File: config.mk
export PLATFORM = asap7
export DESIGN_NAME = kbd_matrix_scan
export DESIGN_NICKNAME = d
export VERILOG_FILES = /design/src/rtl/kbd_pkg.sv /design/src/rtl/kbd_key_deb.sv /design/src/rtl/kbd_matrix_scan.sv
export SDC_FILE = /design/constraint.sdc
export NUM_CORES = 1
export LEC_CHECK = 0
export BUFFER_PORTS_ARGS = -buffer_cell BUFx3_ASAP7_75t_R
export CAP_MARGIN = 40
export CORE_UTILIZATION = 45
export CORNER = TC
export CTS_CLUSTER_DIAMETER = 30
export DETAILED_ROUTE_END_ITERATION = 8
export PLACE_DENSITY_LB_ADDON = 0.2
export SYNTH_ARGS = -nofsm -noshare
export SYNTH_HDL_FRONTEND = slang
export SYNTH_SLANG_ARGS = --single-unit
File: constraint.sdc
# times in ps, capacitances in fF
create_clock -name clk -period 490 [get_ports clk]
set_clock_uncertainty 20 [all_clocks]
set_input_delay 49 -clock clk [delete_from_list [all_inputs] [get_ports clk]]
set_output_delay 49 -clock clk [all_outputs]
set_load 1 [all_outputs]
File: src/rtl/kbd_pkg.sv
// Shared constants for the keypad matrix scanner: row meanings and scan FSM states.
package kbd_pkg;

    localparam int ROW_DEC_BIG   = 0;
    localparam int ROW_DEC_SMALL = 1;
    localparam int ROW_INC_SMALL = 2;
    localparam int ROW_INC_BIG   = 3;
    localparam int N_ROWS        = 4;

    typedef enum logic [0:0] {
        ST_BLANK = 1'b0,
        ST_DWELL = 1'b1
    } scan_state_e;

endpackage

File: src/rtl/kbd_key_deb.sv
// One key: debounce on per-frame samples, plus hold-to-repeat step generation.
// step_o is combinational and valid only in the sample cycle; accepted state is registered.
module kbd_key_deb
    import kbd_pkg::*;
#(
    parameter int DEB_N     = 2,
    parameter int REP_DELAY = 20,
    parameter int REP_RATE  = 4
) (
    input  logic clk,
    input  logic rst_n,
    input  logic sample_en_i,
    input  logic sample_i,
    input  logic clr_hold_i,
    output logic key_o,
    output logic step_o
);

    localparam int DW = $clog2(DEB_N + 1);
    localparam int HW = $clog2(REP_DELAY + 1);

    logic          acc_q,  acc_d;
    logic [DW-1:0] dcnt_q, dcnt_d;
    logic [HW-1:0] hold_q, hold_d;

    always_comb begin
        acc_d  = acc_q;
        dcnt_d = dcnt_q;
        hold_d = hold_q;
        step_o = 1'b0;
        if (sample_en_i) begin
            if (sample_i != acc_q) begin
                if (dcnt_q == DW'(DEB_N - 1)) begin
                    acc_d  = sample_i;
                    dcnt_d = '0;
                end else begin
                    dcnt_d = dcnt_q + DW'(1);
                end
            end else begin
                dcnt_d = '0;
            end

            // After the first repeat the counter rewinds by REP_RATE so the
            // same compare produces every later repeat.
            if (acc_d && !acc_q) begin
                step_o = 1'b1;
                hold_d = '0;
            end else if (acc_d) begin
                if (hold_q == HW'(REP_DELAY - 1)) begin
                    step_o = 1'b1;
                    hold_d = HW'(REP_DELAY - REP_RATE);
                end else begin
                    hold_d = hold_q + HW'(1);
                end
            end else begin
                hold_d = '0;
            end
        end
        if (clr_hold_i) begin
            hold_d = '0;
        end
    end

    always_ff @(posedge clk or negedge rst_n) begin
        if (!rst_n) begin
            acc_q  <= 1'b0;
            dcnt_q <= '0;
            hold_q <= '0;
        end else begin
            acc_q  <= acc_d;
            dcnt_q <= dcnt_d;
            hold_q <= hold_d;
        end
    end

    assign key_o = acc_q;

endmodule

File: src/rtl/kbd_matrix_scan.sv
// Scans N_COLS keypad columns (blank gap between columns) and steps one channel value per column.
// data/frame_done update the cycle after the last column is sampled; no backpressure, host load wins.
module kbd_matrix_scan
    import kbd_pkg::*;
#(
    parameter int N_COLS     = 3,
    parameter int VAL_W      = 8,
    parameter int DWELL_CYC  = 416_666,
    parameter int BLANK_CYC  = 250,
    parameter int STEP_SMALL = 1,
    parameter int STEP_BIG   = 4,
    parameter int DEB_N      = 2,
    parameter int REP_DELAY  = 20,
    parameter int REP_RATE   = 4,
    parameter int SATURATE   = 1,
    localparam int CH_W      = (N_COLS > 1) ? $clog2(N_COLS) : 1
) (
    input  logic                      clk,
    input  logic                      rst_n,
    input  logic [N_ROWS-1:0]         col_data,
    output logic [N_COLS-1:0]         col_power,
    input  logic                      ld_en,
    input  logic [CH_W-1:0]           ld_ch,
    input  logic [VAL_W-1:0]          ld_val,
    output logic [N_COLS*VAL_W-1:0]   data,
    output logic [N_COLS*N_ROWS-1:0]  keys,
    output logic                      frame_done
);

    localparam int CNT_MAX = (DWELL_CYC > BLANK_CYC) ? DWELL_CYC : BLANK_CYC;
    localparam int CNT_W   = $clog2(CNT_MAX + 1);
    localparam int XW      = VAL_W + 1;

    logic [N_ROWS-1:0]       sync1_q, sync2_q;
    scan_state_e             state_q, state_d;
    logic [CNT_W-1:0]        cnt_q, cnt_d;
    logic [CH_W-1:0]         col_q, col_d;
    logic [VAL_W-1:0]        wval_q [N_COLS];
    logic [VAL_W-1:0]        wval_d [N_COLS];
    logic [N_COLS*VAL_W-1:0] data_q, data_d;
    logic                    frame_done_q;
    logic                    sample_w, publish_w;
    logic [N_COLS-1:0][N_ROWS-1:0] step_w;

    // Highest row index wins when several rows step in the same sample.
    function automatic logic [VAL_W-1:0] apply_step(input logic [VAL_W-1:0] v,
                                                    input logic [N_ROWS-1:0] stp);
        logic [XW-1:0] ext;
        logic [XW-1:0] res;
        ext = {1'b0, v};
        res = ext;
        if (stp[ROW_INC_BIG] || stp[ROW_INC_SMALL]) begin
            res = ext + (stp[ROW_INC_BIG] ? XW'(STEP_BIG) : XW'(STEP_SMALL));
            if (SATURATE != 0 && res[VAL_W]) begin
                res = {1'b0, {VAL_W{1'b1}}};
            end
        end else if (stp[ROW_DEC_SMALL] || stp[ROW_DEC_BIG]) begin
            res = ext - (stp[ROW_DEC_SMALL] ? XW'(STEP_SMALL) : XW'(STEP_BIG));
            if (SATURATE != 0 && res[VAL_W]) begin
                res = '0;
            end
        end
        return res[VAL_W-1:0];
    endfunction

    assign sample_w  = (state_q == ST_DWELL) && (cnt_q == CNT_W'(1));
    assign publish_w = sample_w && (col_q == CH_W'(N_COLS - 1));

    always_comb begin
        state_d = state_q;
        cnt_d   = cnt_q;
        col_d   = col_q;
        case (state_q)
            ST_BLANK: begin
                if (cnt_q == CNT_W'(1)) begin
                    state_d = ST_DWELL;
                    cnt_d   = CNT_W'(DWELL_CYC);
                end else begin
                    cnt_d = cnt_q - CNT_W'(1);
                end
            end
            ST_DWELL: begin
                if (cnt_q == CNT_W'(1)) begin
                    state_d = ST_BLANK;
                    cnt_d   = CNT_W'(BLANK_CYC);
                    col_d   = (col_q == CH_W'(N_COLS - 1)) ? '0 : col_q + CH_W'(1);
                end else begin
                    cnt_d = cnt_q - CNT_W'(1);
                end
            end
            default: begin
                state_d = ST_BLANK;
                cnt_d   = CNT_W'(BLANK_CYC);
            end
        endcase
    end

    always_comb begin
        for (int c = 0; c < N_COLS; c++) begin
            col_power[c] = (state_q == ST_DWELL) && (col_q == CH_W'(c));
        end
    end

    for (genvar c = 0; c < N_COLS; c++) begin : g_col
        for (genvar r = 0; r < N_ROWS; r++) begin : g_row
            kbd_key_deb #(
                .DEB_N    (DEB_N),
                .REP_DELAY(REP_DELAY),
                .REP_RATE (REP_RATE)
            ) u_deb (
                .clk        (clk),
                .rst_n      (rst_n),
                .sample_en_i(sample_w && (col_q == CH_W'(c))),
                .sample_i   (sync2_q[r]),
                .clr_hold_i (ld_en && (ld_ch == CH_W'(c))),
                .key_o      (keys[c*N_ROWS + r]),
                .step_o     (step_w[c][r])
            );
        end
    end

    // step_w is all-zero outside a column's sample cycle, so no extra gating is needed.
    always_comb begin
        for (int c = 0; c < N_COLS; c++) begin
            wval_d[c] = apply_step(wval_q[c], step_w[c]);
            if (ld_en && (ld_ch == CH_W'(c))) begin
                wval_d[c] = ld_val;
            end
        end
    end

    always_comb begin
        data_d = data_q;
        if (publish_w) begin
            for (int c = 0; c < N_COLS; c++) begin
                data_d[c*VAL_W +: VAL_W] = wval_d[c];
            end
        end
    end

    always_ff @(posedge clk or negedge rst_n) begin
        if (!rst_n) begin
            sync1_q      <= '0;
            sync2_q      <= '0;
            state_q      <= ST_BLANK;
            cnt_q        <= CNT_W'(BLANK_CYC);
            col_q        <= '0;
            data_q       <= '0;
            frame_done_q <= 1'b0;
            for (int c = 0; c < N_COLS; c++) begin
                wval_q[c] <= '0;
            end
        end else begin
            sync1_q      <= col_data;
            sync2_q      <= sync1_q;
            state_q      <= state_d;
            cnt_q        <= cnt_d;
            col_q        <= col_d;
            data_q       <= data_d;
            frame_done_q <= publish_w;
            for (int c = 0; c < N_COLS; c++) begin
                wval_q[c] <= wval_d[c];
            end
        end
    end

    assign data       = data_q;
    assign frame_done = frame_done_q;

endmodule

==> impl_metrics.env <==
export IMPL_grt_pass1_wl_um=5380
export IMPL_cts_sinks=175
export IMPL_drv_slew=0
export IMPL_slew_headroom_pct=36.2
export IMPL_area_growth_pct=14.1
export IMPL_cp_slowest_cell="DFFASRHQNx1"
export IMPL_crit_path_end="data[22]"
export IMPL_critical_path_arrival_ps=519
export IMPL_routed_wl_um=3400
export IMPL_ant_nets=0
export IMPL_worstSetupEndpointType="flop"
export IMPL_peakVddDrop_uv=2040
export IMPL_yosysTopAreaCellShare_pct=41.4
export IMPL_ys_seq_area_share_pct=41.4
export IMPL_fin_cells=1585
export IMPL_htree_levels=4
export IMPL_synth_most_common_cell="DFFASRHQNx1"
export IMPL_grt_remaining_overflow=0
export IMPL_netlist_area_sq_um=160
export IMPL_drive_above_1_share_pct=29.2
export IMPL_cts_buffers_inserted=17
export IMPL_synth_area_leaders="DFFASRHQNx1 (41%), AO21x1 (6.2%), OA21x2 (5.4%), INVx1 (3.9%), AND3x1 (3.9%)"
export IMPL_syn_avg_cell_area_sq_um=0.136
export IMPL_grt_max_degree=70
export IMPL_io_buffers=56
export IMPL_vias=11800
export IMPL_yosysTopAreaCell="DFFASRHQNx1"
export IMPL_num_rows=69
export IMPL_path_max_fanout=15
export IMPL_ctsHoldBuffers=48
export IMPL_drv_cap=0
export IMPL_core_area_sq_um=350
export IMPL_power_leakage_nw=145
export IMPL_synth_cells=1176
export IMPL_dp_cells=1503
export IMPL_setup_viol=0
export IMPL_postCtsSetupBuffers=0
export IMPL_nets=1451
export IMPL_async_reset_ff_share_pct=100
export IMPL_max_stage_delay_ps=82
export IMPL_track_usage_pct=9.61
export IMPL_vias_per_cell=7.43
export IMPL_drcViolationCount=0
export IMPL_antennaDiodeCount=0
export IMPL_worst_ep_required_time_ps=538
export IMPL_path_class="flop to flop"
export IMPL_powerDensity_nw_per_um2=4200
export IMPL_die_h_um=20.9
export IMPL_synth_cell_types=41
export IMPL_reg2reg_slack_ps=19
export IMPL_hpwl_um=2470
export IMPL_path_cells="NAND2x1 -> OR5x1 -> OR4x2 -> INVx2 -> AND3x1 -> AND5x1 -> OA21x2 -> OA33x2 -> OA22x2"
export IMPL_crit_path_start="cnt_q[6]"
export IMPL_wire_per_inst_um=2.14
export IMPL_fin_crit_sh_pct=96.2
export IMPL_finalCriticalPeriod_ps=471
export IMPL_cp_start_kind="flop"
export IMPL_dr_pass1_iters=4
export IMPL_tritoncts="done"
export IMPL_hold_viol_final=0
export IMPL_fmax_mhz=2120
export IMPL_clk_latency_ps=89
export IMPL_status="finished, final reports clean"
export IMPL_root_buffer="BUFx4"
export IMPL_r2r_start="cnt_q[6]"
export IMPL_netlist_top_cells_count="DFFASRHQNx1 (175), INVx1 (144), AO21x1 (113)"
export IMPL_fillers=1834
export IMPL_die_area_sq_um=435
export IMPL_start_util_pct=45.8
export IMPL_drt_iter0_markers=310
export IMPL_min_delay_path_class="primary input to asynchronous set/reset pin"
export IMPL_place_gp_congestion=0.572
export IMPL_clock_path_buffers=2
export IMPL_synth_top_flop_cell="DFFASRHQNx1"
export IMPL_grt_pass1_vias=10500
export IMPL_worstMarginPinSlew_ps=204
export IMPL_die_w_um=20.9
export IMPL_synth_seq_cells=175
export IMPL_reg2reg_depth=9
export IMPL_setup_tns_final_ps=0
export IMPL_multi_input_area_sq_um=83.0
export IMPL_r2r_end="data[22]"
export IMPL_rsz0062_at_grt="false"
export IMPL_yosys_warnings=1
export IMPL_clk_pin_slew_ps=20
export IMPL_seq_area_sq_um=66.3
export IMPL_io_pins=57
## sequential cells by signal, summed over array words and instances, names as in the netlist
register,cells
sync1_q,4
frame_done,1
data,24
g_col.g_row.u_deb.hold_q,60
wval_q,24
sync2_q,4
col_q,2
g_col.g_row.u_deb.key_o,12
g_col.g_row.u_deb.dcnt_q,24
cnt_q,19
state_q,1
## through the flow
| stage | area (sq um) | hold WS [ps] | power, mW | util, % | setup WS, ps |
|---|---|---|---|---|---|
| CTS | 183 | 0.389 | 0.773 | 52.2 | 25.4 |
| global route | 183 | 0.0172 | 0.794 | 52.2 | 8.03 |
| detailed placement | 174 | 27.7 | 0.417 | 49.7 | 30.3 |
| global placement | 174 | 27.0 | 0.417 | 49.7 | 34.9 |
| floorplan | 168 | 2.33 | 0.397 | - | 73.1 |
| finish | 183 | 1.92 | 0.769 | 52.2 | 18.6 |
## worst min-delay path by stage
stage,depth (start not counted),slack [ps],endpoint
final,5,2,sync2_q[3]
after global routing,5,0.02,sync1_q[2]
after CTS,4,0.4,wval_q[18]
after detailed placement,1,28,sync2_q[1]
after global placement,1,27,sync2_q[3]
after floorplan,0,2,cnt_q[1]
## cell type report
class | instances | area share, %
Sequential cell | 175 | 36.3
Clock buffer | 19 | 2.05
Clock inverter | 13 | 0.813
Multi-Input combinational cell | 797 | 45.4
Tie cell | 175 | 4.19
Timing Repair Buffer | 123 | 5.59
Tap cell | 138 | 2.20
Inverter | 145 | 3.48
## worst max-delay path, delay by kind of cell, from the launching register on
kind | cells | cell delay, ps
AND/OR/NAND/NOR | 5 | 237
flip-flops | 1 | 82
buffers and inverters | 1 | 33
AO/OA/AOI/OAI | 3 | 73
## cells by family after synthesis
| logic type | Yosys count | share of synthesized area, % |
|---|---|---|
| other | 1 | 0.0273 |
| buffers and inverters | 203 | 6.74 |
| AOI/OAI and AO/OA | 332 | 22.7 |
| and+or+nand+nor | 419 | 24.5 |
| xor gates and xnor gates | 46 | 4.61 |
| DFF | 175 | 41.4 |
## power breakdown
group / internal, mW / switching (mW)
logic: 0.0561 / 0.0617
clock network: 0.173 / 0.176
registers: 0.277 / 0.0250
## per-layer routing
metal	up-vias	GRT usage (%)	wire length, um
M7	-	0	0
M6	0	0	0
M5	2	1.92	55
M4	49	2.33	310
M3	631	18.8	1650
M2	6679	24.1	1380
M1	4422	-	-
## placed cells by master, fill, tap and decap left out, types with 6 or more instances in the layout
master / instances
NOR3x1: 8
BUFx2: 49
NOR2x1: 61
OA211x2: 18
XNOR2x2: 33
NAND2x1: 59
TIEHIx1: 175
OR5x1: 13
AO21x1: 113
AND3x1: 71
BUFx10: 17
DFFASRHQNx1: 175
OA21x2: 84
OAI21x1: 31
AND2x2: 65
OR2x2: 24
OA22x2: 6
INVx1: 144
OR3x1: 53
AND4x1: 31
AO32x1: 16
XOR2x2: 13
AND5x1: 10
BUFx3: 71
OR4x1: 16
AOI21x1: 29
Power figures use the tool's default switching activity.
